### config.mk
export PLATFORM = asap7
export DESIGN_NAME = dbf_line_seq_flat
export DESIGN_NICKNAME = d
export VERILOG_FILES = /design/src/rtl/dbf_ctrl_pkg.sv /design/src/rtl/dbf_line_seq_if.sv /design/src/rtl/dbf_zone_addr_gen.sv /design/src/rtl/dbf_line_seq.sv /design/src/flat_wrapper.sv
export SDC_FILE = /design/constraint.sdc
export NUM_CORES = 1
export LEC_CHECK = 0
export BUFFER_PORTS_ARGS = -buffer_cell BUFx2_ASAP7_75t_R
export CORE_UTILIZATION = 65
export CORNER = BC
export DETAILED_ROUTE_END_ITERATION = 12
export GPL_TIMING_DRIVEN = 0
export PLACE_DENSITY = 0.83
export SYNTH_ARGS = -nofsm -noshare
export SYNTH_HDL_FRONTEND = slang
export SYNTH_SLANG_ARGS = --single-unit
### constraint.sdc
# times in ps, capacitances in fF
create_clock -name clk -period 530 [get_ports clk]
set_input_delay 106 -clock clk [delete_from_list [all_inputs] [get_ports clk]]
set_output_delay 106 -clock clk [all_outputs]
set_load 0.5 [all_outputs]
### src/rtl/dbf_ctrl_pkg.sv
// Shared DBF control definitions: sequencer state encoding and default window lengths.
// dbf_ch* and param.h consumers pull window lengths from here so they stay consistent.
package dbf_ctrl_pkg;

    localparam int STATE_WD = 3;

    typedef enum logic [STATE_WD-1:0] {
        ST_IDLE = 3'd0,
        ST_LOAD = 3'd1,
        ST_TX   = 3'd2,
        ST_RX   = 3'd3,
        ST_DONE = 3'd4
    } dbf_state_e;

    localparam int ADDR_WD_DEF    = 10;
    localparam int LUT_DEPTH_DEF  = 1024;
    localparam int TX_CYCLES_DEF  = 64;
    localparam int RX_SAMPLES_DEF = 4096;
    localparam int ZONE_LEN_DEF   = 16;
    localparam int CNT_WD_DEF     = 16;

endpackage

### src/rtl/dbf_line_seq_if.sv
// Host/channel-bank bus of the line sequencer: line control, LUT load handshake, window strobes.
interface dbf_line_seq_if
    import dbf_ctrl_pkg::*;
#(
    parameter int ADDR_WD = ADDR_WD_DEF
);
    logic               line_req;
    logic               lut_load_req;
    logic               lut_wr_valid;
    logic               lut_wr_ready;
    logic               abort;
    logic [ADDR_WD-1:0] dbf_lut_addr;
    logic               dbf_lut_we;
    logic               tx_en;
    logic               start;
    logic               line_busy;
    logic               line_done;

    modport master (
        input  line_req, lut_load_req, lut_wr_valid, abort,
        output lut_wr_ready, dbf_lut_addr, dbf_lut_we, tx_en, start, line_busy, line_done
    );

    modport slave (
        output line_req, lut_load_req, lut_wr_valid, abort,
        input  lut_wr_ready, dbf_lut_addr, dbf_lut_we, tx_en, start, line_busy, line_done
    );
endinterface

### src/rtl/dbf_zone_addr_gen.sv
// Zone counter with a saturating LUT address; ZONE_LEN=1 turns it into a plain write counter.
module dbf_zone_addr_gen
    import dbf_ctrl_pkg::*;
#(
    parameter int ADDR_WD   = ADDR_WD_DEF,
    parameter int CNT_WD    = CNT_WD_DEF,
    parameter int LUT_DEPTH = LUT_DEPTH_DEF,
    parameter int ZONE_LEN  = ZONE_LEN_DEF
) (
    input  logic               clk,
    input  logic               rst_n,
    input  logic               clr,
    input  logic               en,
    output logic [ADDR_WD-1:0] addr
);
    localparam logic [ADDR_WD-1:0] ADDR_MAX = ADDR_WD'(LUT_DEPTH - 1);
    localparam logic [CNT_WD-1:0]  ZONE_MAX = CNT_WD'(ZONE_LEN - 1);

    logic [CNT_WD-1:0]  zone_q, zone_d;
    logic [ADDR_WD-1:0] addr_q, addr_d;

    always_comb begin
        zone_d = zone_q;
        addr_d = addr_q;
        if (clr) begin
            zone_d = '0;
            addr_d = '0;
        end else if (en) begin
            if (zone_q == ZONE_MAX) begin
                zone_d = '0;
                // Hold on the last entry instead of wrapping back to the near field.
                if (addr_q != ADDR_MAX) addr_d = addr_q + 1'b1;
            end else begin
                zone_d = zone_q + 1'b1;
            end
        end
    end

    always_ff @(posedge clk) begin
        if (rst_n) begin
            zone_q <= '0;
            addr_q <= '0;
        end else begin
            zone_q <= zone_d;
            addr_q <= addr_d;
        end
    end

    assign addr = addr_q;
endmodule

### src/rtl/dbf_line_seq.sv
// Per-scan-line sequencer: optional LUT load, transmit window, then receive window with
// dynamic-focus LUT address stepping. Drives the bus shared by all dbf_ch* channels.
module dbf_line_seq
    import dbf_ctrl_pkg::*;
#(
    parameter int ADDR_WD    = ADDR_WD_DEF,
    parameter int LUT_DEPTH  = LUT_DEPTH_DEF,
    parameter int TX_CYCLES  = TX_CYCLES_DEF,
    parameter int RX_SAMPLES = RX_SAMPLES_DEF,
    parameter int ZONE_LEN   = ZONE_LEN_DEF,
    parameter int CNT_WD     = CNT_WD_DEF
) (
    input  logic           clk,
    input  logic           rst_n,
    dbf_line_seq_if.master bus
);
    localparam logic [ADDR_WD-1:0] ADDR_MAX = ADDR_WD'(LUT_DEPTH - 1);
    localparam logic [CNT_WD-1:0]  TX_LAST  = CNT_WD'(TX_CYCLES - 1);
    localparam logic [CNT_WD-1:0]  RX_LAST  = CNT_WD'(RX_SAMPLES - 1);

    dbf_state_e         state_q, state_d;
    logic [CNT_WD-1:0]  cnt_q, cnt_d;
    logic               lut_we;
    logic               load_clr, rx_clr, rx_en;
    logic [ADDR_WD-1:0] load_addr, rx_addr;

    dbf_zone_addr_gen #(
        .ADDR_WD(ADDR_WD), .CNT_WD(CNT_WD), .LUT_DEPTH(LUT_DEPTH), .ZONE_LEN(1)
    ) u_load_addr (
        .clk(clk), .rst_n(rst_n), .clr(load_clr), .en(lut_we), .addr(load_addr)
    );

    dbf_zone_addr_gen #(
        .ADDR_WD(ADDR_WD), .CNT_WD(CNT_WD), .LUT_DEPTH(LUT_DEPTH), .ZONE_LEN(ZONE_LEN)
    ) u_rx_addr (
        .clk(clk), .rst_n(rst_n), .clr(rx_clr), .en(rx_en), .addr(rx_addr)
    );

    always_comb begin
        state_d  = state_q;
        cnt_d    = cnt_q;
        lut_we   = 1'b0;
        load_clr = 1'b1;
        rx_clr   = 1'b1;
        rx_en    = 1'b0;
        unique case (state_q)
            ST_IDLE: begin
                cnt_d = '0;
                if (bus.line_req && !bus.abort)
                    state_d = bus.lut_load_req ? ST_LOAD : ST_TX;
            end
            ST_LOAD: begin
                load_clr = 1'b0;
                if (bus.abort) begin
                    load_clr = 1'b1;
                    state_d  = ST_IDLE;
                end else begin
                    lut_we = bus.lut_wr_valid;
                    if (bus.lut_wr_valid && load_addr == ADDR_MAX) begin
                        load_clr = 1'b1;
                        state_d  = ST_TX;
                    end
                end
            end
            ST_TX: begin
                if (bus.abort) begin
                    cnt_d   = '0;
                    state_d = ST_IDLE;
                end else if (cnt_q == TX_LAST) begin
                    cnt_d   = '0;
                    state_d = ST_RX;
                end else begin
                    cnt_d = cnt_q + 1'b1;
                end
            end
            ST_RX: begin
                rx_clr = bus.abort;
                rx_en  = !bus.abort;
                if (bus.abort) begin
                    cnt_d   = '0;
                    state_d = ST_IDLE;
                end else if (cnt_q == RX_LAST) begin
                    cnt_d   = '0;
                    state_d = ST_DONE;
                end else begin
                    cnt_d = cnt_q + 1'b1;
                end
            end
            ST_DONE: state_d = ST_IDLE;
            default: begin
                cnt_d   = '0;
                state_d = ST_IDLE;
            end
        endcase
    end

    always_ff @(posedge clk) begin
        if (rst_n) begin
            state_q <= ST_IDLE;
            cnt_q   <= '0;
        end else begin
            state_q <= state_d;
            cnt_q   <= cnt_d;
        end
    end

    // Window strobes decode registered state only; ready/we are the combinational handshake.
    assign bus.lut_wr_ready = (state_q == ST_LOAD);
    assign bus.dbf_lut_we   = lut_we;
    assign bus.tx_en        = (state_q == ST_TX);
    assign bus.start        = (state_q == ST_RX);
    assign bus.line_busy    = (state_q != ST_IDLE);
    assign bus.line_done    = (state_q == ST_DONE);
    assign bus.dbf_lut_addr = (state_q == ST_LOAD) ? load_addr :
                              (state_q == ST_RX)   ? rx_addr   : '0;
endmodule

### src/flat_wrapper.sv
// flat-port wrapper written by rule: the top's interface ports become plain ports
module dbf_line_seq_flat import dbf_ctrl_pkg::*;
#(
    parameter int ADDR_WD    = ADDR_WD_DEF,
    parameter int LUT_DEPTH  = LUT_DEPTH_DEF,
    parameter int TX_CYCLES  = TX_CYCLES_DEF,
    parameter int RX_SAMPLES = RX_SAMPLES_DEF,
    parameter int ZONE_LEN   = ZONE_LEN_DEF,
    parameter int CNT_WD     = CNT_WD_DEF
)
  (clk, rst_n, bus_line_req, bus_lut_load_req, bus_lut_wr_valid, bus_abort, bus_lut_wr_ready, bus_dbf_lut_addr, bus_dbf_lut_we, bus_tx_en, bus_start, bus_line_busy, bus_line_done);
  dbf_line_seq_if #(.ADDR_WD(ADDR_WD)) bus_i ();
  input  logic clk;
  input  logic rst_n;
  input wire logic [$bits(bus_i.line_req)-1:0] bus_line_req;
  input wire logic [$bits(bus_i.lut_load_req)-1:0] bus_lut_load_req;
  input wire logic [$bits(bus_i.lut_wr_valid)-1:0] bus_lut_wr_valid;
  input wire logic [$bits(bus_i.abort)-1:0] bus_abort;
  output wire logic [$bits(bus_i.lut_wr_ready)-1:0] bus_lut_wr_ready;
  output wire logic [$bits(bus_i.dbf_lut_addr)-1:0] bus_dbf_lut_addr;
  output wire logic [$bits(bus_i.dbf_lut_we)-1:0] bus_dbf_lut_we;
  output wire logic [$bits(bus_i.tx_en)-1:0] bus_tx_en;
  output wire logic [$bits(bus_i.start)-1:0] bus_start;
  output wire logic [$bits(bus_i.line_busy)-1:0] bus_line_busy;
  output wire logic [$bits(bus_i.line_done)-1:0] bus_line_done;
  assign bus_i.line_req = bus_line_req;
  assign bus_i.lut_load_req = bus_lut_load_req;
  assign bus_i.lut_wr_valid = bus_lut_wr_valid;
  assign bus_i.abort = bus_abort;
  assign bus_lut_wr_ready = bus_i.lut_wr_ready;
  assign bus_dbf_lut_addr = bus_i.dbf_lut_addr;
  assign bus_dbf_lut_we = bus_i.dbf_lut_we;
  assign bus_tx_en = bus_i.tx_en;
  assign bus_start = bus_i.start;
  assign bus_line_busy = bus_i.line_busy;
  assign bus_line_done = bus_i.line_done;
  dbf_line_seq #(.ADDR_WD(ADDR_WD), .LUT_DEPTH(LUT_DEPTH), .TX_CYCLES(TX_CYCLES), .RX_SAMPLES(RX_SAMPLES), .ZONE_LEN(ZONE_LEN), .CNT_WD(CNT_WD)) u_core (.clk(clk), .rst_n(rst_n), .bus(bus_i));
endmodule
; After elaboration in Yosys (flattened, before gate mapping)
; Index checks and enable logic that the tools add are counted.
[classes]
add_sub_neg = 5
reduce_logical = 12
n_mux = 25
eq_ne = 14
[op_table]
columns = op, n
row1 = $mux 16, 6
row2 = $add 16x1->16 const B, 3
row3 = $pmux 16 s3, 1
row4 = $mux 3, 7
row5 = $add 10x1->10 const B, 2
row6 = $mux 10, 2
row7 = $ne 10x10->1 const B, 2
row8 = $eq 16x12->1 const B, 1
row9 = $eq 16x4->1 const B, 1
row10 = $eq 16x6->1 const B, 1
row11 = $logic_not 16->1, 1
row12 = $pmux 3 s4, 1
row13 = $eq 10x10->1 const B, 1
row14 = $ne 3x2->1 const B, 3
row15 = $mux 1, 7
row16 = $eq 3x2->1 const B, 2
row17 = $reduce_and 3->1, 2
row18 = $reduce_or 2->1, 3
row19 = $reduce_and 4->1, 1
row20 = $eq 3x1->1 const B, 1
row21 = $eq 3x3->1 const B, 1
row22 = $logic_not 3->1, 1
row23 = $reduce_bool 3->1, 1
row24 = $logic_and 1x1->1, 2
row25 = other kinds (3), 3
[totals]
elab_cells = 62
out_inout_bits = 16
input_bits = 6
reg_bits = 71

; Depth between registers and ports, before layout
; Gate-level depths: netlist (run 1).
[depth]
ltp_word = 6
mapped_depth = 8
ltp_nobuf = 6

; Cells and area by module
; From an unflattened synthesis (run 1), not the netlist that was laid out.
[unflattened]
cells_unflattened = 398
hier_area_um2 = 53.800
[by_module_without_submodules]
columns = module, area_per_inst_um2, instances, cells_each, seq_area_each_um2
row1 = dbf_line_seq, 18.050, 1, 131, 5.540
row2 = dbf_zone_addr_gen (u_core.u_rx_addr), 17.904, 1, 135, 7.582
row3 = dbf_zone_addr_gen (u_core.u_load_addr), 17.846, 1, 132, 7.582

; Worst setup path before layout (run 1)
; OpenSTA, ideal clock, no wires.
[synth_path]
path_type = input port to output port
start = input bus_lut_wr_valid
end = output bus_dbf_lut_we
required_ps = 424.0
slack_ps = 252.0
t_arrival_ps = 172.0
path_buffers = 1
cell_stages = 4
path_cell_list = INVx1 OR5x1 BUFx6f INVx4
[synth_via]
elab_chain_len = 2
[synth_lines]
columns = item, line_no
row1 = start: declaration, flat_wrapper.sv:17  ; input wire logic [$bits(bus_i.lut_wr_valid)-1:0] bus_lut_wr_valid;
row2 = $mux 1, dbf_line_seq.sv:54  ; if (bus.abort) begin
row3 = $mux 1, dbf_line_seq.sv:46  ; unique case (state_q)
row4 = end: declaration, flat_wrapper.sv:21  ; output wire logic [$bits(bus_i.dbf_lut_we)-1:0] bus_dbf_lut_we;
; Every way passes these cells.

; Worst setup path in the final report (run 1)
[layout_path]
start = register u_core.state_q[0]
end = output bus_dbf_lut_addr[6]
[layout_via]
elab_chain_len = 3
word_cells_on_any_way = 4
cone_classes = 2 x eq/ne / 2 x mux
[layout_lines]
columns = item, line_no
row1 = start: declaration, dbf_line_seq.sv:21  ; dbf_state_e state_q, state_d;
row2 = start signal: assignment, dbf_line_seq.sv:102  ; state_q <= state_d;
row3 = $eq 3x2->1, dbf_line_seq.sv:115  ; (state_q == ST_RX) ? rx_addr : '0;
row4 = $mux 10, dbf_line_seq.sv:115
row5 = $mux 10 *, dbf_line_seq.sv:114  ; assign bus.dbf_lut_addr = (state_q == ST_LOAD) ? load_addr :
row6 = end: declaration, flat_wrapper.sv:20  ; output wire logic [$bits(bus_i.dbf_lut_addr)-1:0] bus_dbf_lut_addr;
; Mark *: on every way between the ends. The rest lies on a longest branch, timed or not.

==> results.tsv, run 1 <==
metric	value	unit
CTS Sinks	71	
CP required	424	ps
Final Core Density	73.55	%
DP Cell Count	494	
clock latency on the worst-skew pair	48	ps
leak pwr	36.59	nW
FILL cells	410	
HPWL after DPL	645.3	um
register area share after synthesis	38.02	%
Pint	320.9	uW
multi-input logic area	30.52	sq um
Syn Inst Count	407	
Tightest Pin Transition	54.98	ps
worst hold path type	flop to flop	
crit-path max FO	10	
initial core utilization	66.97	%
via count	3757	
max-cap violation count	0	
Hold Vio Cnt, Final	0	
CP max-delay cell	DFFHQNx1	
cell accounting for the most synthesized area	DFFHQNx1	
post-CTS setup buffer count	0	
syn_nets	413	
#FFs+latches synth	71	
Async S/R FF share, synth	0	%
Detail Route Antenna Nets	0	
VDD IR max	0.002090	V
Tot GR Track Use	9.146	%
root buffer cell	BUFx2	
pwr/cell area	7555	nW/um^2
main combinational cell family by area after synthesis	simple AND/OR/NAND/NOR gates	
cts hold-fix bufs	0	
largest net degree at the start of global routing	13	
clk buf depth	2	
synthesized area	54.46	sq um
Final Wtd Congestion	0.5345	
maximum clock rate	3013	MHz
arrival time at the worst endpoint	226	ps
core area	81.31	sq um
Iteration-0 DRC Markers	108	
Avg Vias per Cell	7.367	
sequential fraction of design power	46.6	%
adder-cell share of the synthesized area	0	%
post-CTS sizing	0	
delay-heaviest family, CP	buffers and inverters	
worst setup path class	flop to primary output	
Setup TNS Final	0	ps
n_diodes	0	
CTS HTree Levels	3	
Slew Limit Fails	0	
ordered cell list for the critical path	BUFx2 -> OR3x1 -> BUFx2 -> INVx1 -> AO22x1 -> BUFx2	
WL per Instance	1.743	um
net switching power	130.9	uW
Die W	11.15	um
drc violations	0	
Compound-Gate Fraction of Synth Area	14.89	%
first-pass GRT wire length	1.493	mm
nets	445	
row count	33	
Yosys top cell area share	38.02	%
final setup skew	4.738	ps
clk slew on worst S/H paths	28	ps
Top FF cell, synth	DFFHQNx1	
largest stage delay on the critical path	48	ps
period utilisation layout	62.61	%
vias in the first global route	3454	
XOR/XNOR Fraction of Synth Area	6.479	%
TritonRoute pass-1 iters	4	
status	complete, no violations	
relative slew slack	82.82	%
area grow syn2layout	9.827	%
Tmin final	331.8	ps
sw frac	28.97	%
Top-Level Pins	22	
Critical Path End Type	primary output	
port bufs	21	
clock power share	34.6	%
count of final setup violators	0	
Register Area	20.70	sq um
unrepaired setup endpoints after global routing	no	
Combinational Power Share	18.8	%
chip height	11.15	um
CTS tree	done	
Synth cell types	32	
simple-gate share of the synthesized area	34.67	%
Final Instance Count excl. Fillers	510	
Die Area	124.4	sq um
total gr overflow	0	
startpoint types	flop	
CP dominant cell by count	BUFx2	
top cells by area, synth	DFFHQNx1, AND3x1, XOR2x2, OR3x1, AND2x2	
Mean Syn Cell Area	0.1338	sq um
worst path bufs/invs	4	
Pwr Total	451.9	uW
Post-Route WL	889	um
Num CTS Buffers	9	
share of cells above drive strength 1	29.95	%
YS warnings	1	
-- cell usage in the layout, fill, tap and decap left out, types with 2 or more instances in the layout --
cell type  instances
OR2x2              6
OA21x2            11
AND3x1            41
NAND3x1            2
INVx4              2
OAI22x1            9
NAND2x1           18
AND2x2            24
OA31x2             2
AO21x1             8
OR3x1             30
XNOR2x2            5
OAI21x1           16
OA211x2            4
OR4x1             19
AO31x2             3
AOI211x1           4
XOR2x2            17
BUFx12             2
OR5x1             16
AND5x1             3
NOR2x1            11
NOR3x1             8
DFFHQNx1          71
BUFx2             49
AOI21x1            4
AND4x1            16
INVx1             33
INVx3              3
-- power by group through the flow --
| stage | clock network, mW | registers, mW | logic [mW] |
|---|---|---|---|
| 2_1_floorplan | 0 | 0.219 | 0.0705 |
| 3_3_place_gp | 0 | 0.219 | 0.0840 |
| 3_5_place_dp | 0 | 0.219 | 0.0848 |
| 4_1_cts | 0.157 | 0.211 | 0.0849 |
| 5_1_grt | 0.162 | 0.211 | 0.0885 |
| 6_report | 0.156 | 0.211 | 0.0849 |
-- layer usage --
layer  routed length (um)  track usage, %
M3                    444           18.16
M2                    360           20.89
M4                     66           2.907
M6                      0               0
M7                      0               0
M5                     17           2.544
-- path summary, 6_finish.rpt --
kind                                              startpoint                      endpoint  slack (ps)  cells after the start
worst min-delay path            u_core.u_load_addr.zone_q[8]  u_core.u_load_addr.zone_q[8]          39                      1
worst max register to register             u_core.state_q[2]    u_core.u_load_addr.addr[8]         298                      6
worst min register to register  u_core.u_load_addr.zone_q[8]  u_core.u_load_addr.zone_q[8]          39                      1
worst max-delay path                       u_core.state_q[0]           bus_dbf_lut_addr[6]         198                      6
-- flip-flops by register name (all words and copies together) (netlist names) --
signal / count
u_core.u_rx_addr.zone_q: 16
u_core.cnt_q: 16
u_core.state_q: 3
u_core.u_load_addr.addr: 10
u_core.u_rx_addr.addr: 10
u_core.u_load_addr.zone_q: 16
-- cell families after synthesis --
logic type / count (synthesis)
AOI/OAI and AO/OA: 63
xor gates and xnor gates: 22
buffers and inverters: 56
DFF: 71
and+or+nand+nor: 195
-- area by class of cell --
class	count	area share [%]
Clock inverter	3	0.3657
Timing Repair Buffer	21	2.560
Multi-Input combinational cell	280	51.02
Tap cell	66	3.218
Inverter	35	2.706
Clock buffer	13	2.804
Buffer	21	2.706
Sequential cell	71	34.62
-- through the flow --
step / setup WS, ps / instance area, sq um / hold WS (ps)
floorplan: 252.0 / 54.46 / 36.46
global placement: 220.7 / 57.91 / 38.15
detailed placement: 220.5 / 57.91 / 38.30
CTS: 198.4 / 59.81 / 38.95
global route: 188.6 / 59.81 / 40.06
finish: 198.2 / 59.81 / 38.73
-- cell usage after synthesis, drive strengths merged, types with 8 or more instances --
cell type	n
DFFHQN	71
AND3	41
INV	35
OR3	30
AND2	24
BUF	21
OR4	20
NAND2	18
XOR2	17
AND4	16
OAI21	16
OR5	16
NOR2	11
OA21	11
OAI22	9
AO21	8
NOR3	8
No activity file was read; power rests on OpenSTA's default activity.
==> run 2, diff against run 1 <==
Settings changed: ABC_AREA from default to 1, CORE_UTILIZATION 65 to 56, PLACE_DENSITY 0.83 to 0.76.
Clock period 530 ps to 276 ps, I/O delays scaled along.
==> run 2 against run 1 <==
Net effect:
- critical path depth fell by 1
- design area rose by 18%
- wire length is 18% higher
- utilization is 11 points lower
==> results.tsv, run 2 <==
metric	value	unit
most frequent cell after synthesis	DFFHQNx1	
nets	560	
Final Core Density	62.27	%
GR peak layer	M2	
post-CTS setup buffer count	0	
Mean Syn Cell Area	0.1246	sq um
area grow syn2layout	8.145	%
status	complete, no violations	
maximum clock rate	3863	MHz
crit-path max FO	10	
Top-Level Pins	22	
WL per Instance	1.648	um
chip height	12.79	um
row count	39	
Tot GR Track Use	8.374	%
count of final setup violators	0	
M3 Track Usage GR	17.36	%
FILL cells	583	
Largest regs	u_core.cnt_q x16, u_core.u_load_addr.zone_q x16, u_core.u_rx_addr.zone_q x16	
DP Cell Count	621	
max-cap violation count	0	
Detail Route Antenna Nets	0	
top post-synthesis cells by count	DFFHQNx1, INVx1, NOR2x1, NAND2x1, AND3x1	
M2 usage	18.44	%
Final Instance Count excl. Fillers	634	
XOR/XNOR Fraction of Synth Area	5.930	%
worst setup path class	flop to primary output	
Register Area	20.70	sq um
multi-input logic area	39.51	sq um
pwr/cell area	10330	nW/um^2
Die Area	163.5	sq um
M4 usage	2.939	%
Hold Vio Cnt, Final	0	
main combinational cell family by area after synthesis	simple AND/OR/NAND/NOR gates	
VDD IR max	0.006154	V
Tmin final	258.9	ps
Setup TNS Final	0	ps
share of cells above drive strength 1	21.22	%
clock latency on the worst-skew pair	47	ps
startpoint types	flop	
total gr overflow	0	
first-pass GRT wire length	1.801	mm
leak pwr	43.47	nW
Tightest Pin Transition	77.44	ps
#FFs+latches synth	71	
relative slew slack	75.80	%
drc violations	0	
Final Wtd Congestion	0.5135	
via count	4186	
vias in the first global route	4060	
n_diodes	0	
dpl ws	35.17	ps
worst hold path type	input pin to flop	
adder-cell share of the synthesized area	0	%
top cells by area, synth	DFFHQNx1, NOR2x1, NAND2x1, NAND3x1, AOI21x1	
core area	113.2	sq um
Synth cell types	36	
Critical Path End Type	primary output	
Compound-Gate Fraction of Synth Area	16.33	%
Iteration-0 DRC Markers	66	
arrival time at the worst endpoint	204	ps
post-CTS sizing	0	
port bufs	20	
cell accounting for the most synthesized area	DFFHQNx1	
CTS tree	done	
register area share after synthesis	31.77	%
initial core utilization	57.58	%
Yosys top cell area share	31.77	%
final setup skew	2.662	ps
simple-gate share of the synthesized area	38.38	%
Avg Vias per Cell	6.603	
largest net degree at the start of global routing	11	
Async S/R FF share, synth	0	%
Top FF cell, synth	DFFHQNx1	
Post-Route WL	1.045	mm
Num CTS Buffers	9	
Slew Limit Fails	0	
period utilisation layout	93.80	%
CTS Sinks	71	
syn_nets	529	
clk slew on worst S/H paths	15	ps
synthesized area	65.16	sq um
cts hold-fix bufs	0	
CP required	221	ps
unrepaired setup endpoints after global routing	no	
clk buf depth	2	
YS warnings	1	
root buffer cell	BUFx4	
Setup WS post-layout	17.11	ps
Die W	12.79	um
Syn Inst Count	523	
most frequent cells in the layout	DFFHQNx1, INVx1, NOR2x1	
Hold WS	26.49	ps
HPWL after DPL	791.7	um
most common cell after layout, fill and taps aside	DFFHQNx1	
CTS HTree Levels	3	
TritonRoute pass-1 iters	4	
==> run 2: cell types whose count changed after synthesis, moves of 13 or more <==
| cell | before | now |
|---|---|---|
| OR3x1 | 30 | 0 |
| NOR2x1 | 11 | 65 |
| OR5x1 | 16 | 0 |
| BUFx2 | 19 | 6 |
| NAND2x1 | 18 | 58 |
| INVx1 | 33 | 70 |
| OAI21x1 | 16 | 29 |
| AOI21x1 | 4 | 29 |
| NAND3x1 | 2 | 23 |
| OR4x1 | 19 | 5 |
==> run 2: final cells by class <==
type	instances	share of cell area, %
plain buffers	13	1.862
clock buffers	13	2.235
inverters	77	5.152
multi-input cells	362	56.07
flip-flops and latches	71	29.38
well taps	78	3.228
repair buffers	20	2.069
==> run 2: logic make-up after synthesis <==
family,after synthesis
xor+xnor,24
simple gates,246
flops,71
compound gates,92
buf+inv,90
==> run 2: layer usage <==
metal | up-vias | routed length, um
M7 | - | 0
M6 | 0 | 0
M5 | 0 | 21
M4 | 27 | 66
M3 | 129 | 539
M2 | 2253 | 417
M1 | 1777 | -
==> run 2: worst paths after layout <==
kind | startpoint | cells after the start | endpoint | slack [ps]
max | u_core.state_q[0] | 5 | bus_dbf_lut_addr[6] | 17
min | rst_n | 2 | u_core.cnt_q[14] | 26
max reg2reg | u_core.u_load_addr.addr[0] | 9 | u_core.u_load_addr.addr[3] | 51
min reg2reg | u_core.u_rx_addr.addr[8] | 1 | u_core.u_rx_addr.addr[8] | 37
==> run 2: through the flow <==
stage          cell area, sq um  total power [mW]
6_report                  70.47            0.7280
5_1_grt                   70.47            0.7467
4_1_cts                   70.47            0.7330
3_5_place_dp              68.89            0.4740
3_3_place_gp              68.89            0.4736
2_1_floorplan             65.16            0.4616
==> run 2: worst max-delay path, stage by stage (launching register included) <==
cell and delay, ps:
DFFHQNx1 52, INVx4 12, AND3x1 30, BUFx2 26, AO32x1 22, BUFx2 14
==> run 2: where the power goes <==
part	total (mW)	leakage, nW	internal (mW)	switching, mW
Sequential	0.393	11.7	0.390	0.00326
Combinational	0.0664	30.5	0.0225	0.0439
Clock	0.268	1.27	0.140	0.129
Total	0.728	43.5	0.552	0.176
==> run 3, diff against run 2 <==
Settings changed: REMOVE_ABC_BUFFERS from default to 1.
==> run 3 against run 2 <==
Net effect:
- wire length up 0.57%
- first-iteration DRC count increased by 29%
- worst hold slack lost 1.9 ps
- register-to-register slack worse by 26 ps
- clock skew rose by 0.41 ps
- design area fell by 2.0%
- final cell count down 1.9%
- clock power shrank 13%
- via count shrank 0.53%
- critical endpoint is now bus_dbf_lut_we
==> results.tsv, run 3 (synthesized netlist as in run 2, its figures left out) <==
metric	value	unit
Top-Level Pins	22	
count of final setup violators	0	
CTS Sinks	71	
clk slew on worst S/H paths	17	ps
area grow syn2layout	5.930	%
startpoint types	flop	
Iteration-0 DRC Markers	85	
FF-to-FF End	u_core.cnt_q[15]	
HPWL after DPL	797.3	um
CP required	221	ps
CTS HTree Levels	3	
Pwr Total	687.5	uW
final instance area	69.02	sq um
Worst Hold Depth	2	
via count	4164	
first-pass GRT wire length	1.827	mm
Tmin final	263.1	ps
clk buf depth	2	
Die W	12.79	um
dpl ws	0.6132	ps
nets	548	
max-cap violation count	0	
Worst R2R Setup Slack	24	ps
Final Core Density	61.00	%
maximum clock rate	3801	MHz
root buffer cell	BUFx4	
Final Instance Count excl. Fillers	622	
cts hold-fix bufs	0	
VDD IR max	0.004692	V
Largest regs	u_core.cnt_q x16, u_core.u_load_addr.zone_q x16, u_core.u_rx_addr.zone_q x16	
Post-Route WL	1.051	mm
clock latency on the worst-skew pair	47	ps
Setup TNS Final	0	ps
CTS tree	done	
initial core utilization	57.58	%
vias in the first global route	4177	
TritonRoute pass-1 iters	3	
largest net degree at the start of global routing	16	
drc violations	0	
final setup skew	3.075	ps
n_diodes	0	
worst setup path class	flop to primary output	
Detail Route Antenna Nets	0	
total gr overflow	0	
Tightest Pin Transition	87.03	ps
Num CTS Buffers	9	
Avg Vias per Cell	6.695	
Hold Vio Cnt, Final	0	
Critical Path End Type	primary output	
crit-path max FO	15	
Final Wtd Congestion	0.5472	
share of cells above drive strength 1	20.40	%
leak pwr	41.63	nW
Die Area	163.5	sq um
relative slew slack	72.80	%
Critical Path Sink	bus_dbf_lut_we	
unrepaired setup endpoints after global routing	no	
status	complete, no violations	
DP Cell Count	609	
Critical Path Start	u_core.state_q[0]	
R2R Path Start	u_core.state_q[2]	
most common cell after layout, fill and taps aside	DFFHQNx1	
pwr/cell area	9960	nW/um^2
period utilisation layout	95.32	%
Tot GR Track Use	8.433	%
Hold WS	24.62	ps
port bufs	21	
worst hold path type	input pin to flop	
core area	113.2	sq um
arrival time at the worst endpoint	208	ps
Reg2Reg Depth	6	
row count	39	
Setup WS post-layout	12.93	ps
WL per Instance	1.690	um
most frequent cells in the layout	DFFHQNx1, INVx1, NOR2x1	
placed cell area	67.65	sq um
Slew Limit Fails	0	
chip height	12.79	um
## run 3: worst max-delay path, cell delays in order (launching register included)
cell,delay [ps]
DFFHQNx1,52
INVx4,21
AND4x2,41
NAND2x2,20
INVx6,11
BUFx2,14
## run 3: report_power, final
group	switching, mW	internal (mW)
Clock	0.132	0.102
Sequential	0.00327	0.390
Combinational	0.0432	0.0178
Total	0.178	0.509
## run 3: repair_timing
item                                   CTS  global route
setup endpoints to repair                0            26
gates resized for setup                  0             5
endpoints found under the hold margin    0             0
setup buffers                            0             0
## run 3: how the worst min path moves through the flow
stage               slack, ps                     start                        to
CTS                        23                     rst_n         u_core.state_q[0]
finish                     25                     rst_n         u_core.state_q[0]
detailed placement         36  u_core.u_rx_addr.addr[8]  u_core.u_rx_addr.addr[8]
global placement           36  u_core.u_rx_addr.addr[8]  u_core.u_rx_addr.addr[8]
global route               22                     rst_n          u_core.cnt_q[14]
floorplan                  35  u_core.u_rx_addr.addr[8]  u_core.u_rx_addr.addr[8]
## run 3: layout make-up
cell class / count / area [sq um]
Clock buffer: 12 / 1.225
Clock inverter: 1 / 0.07290
Fill cell: 607 / 44.13
Inverter: 77 / 3.645
Multi-Input combinational cell: 362 / 39.57
Sequential cell: 71 / 20.70
Tap cell: 78 / 2.274
Timing Repair Buffer: 21 / 1.531
## run 3: per-layer routing
layer  wire (um)  up-vias  global-route usage (%)
M1             -     1753                       -
M2           426     2252                   18.75
M3           531      135                   17.42
M4            68       24                   2.186
M5            25        0                   2.734
M6             0        0                       0
M7             0        -                       0
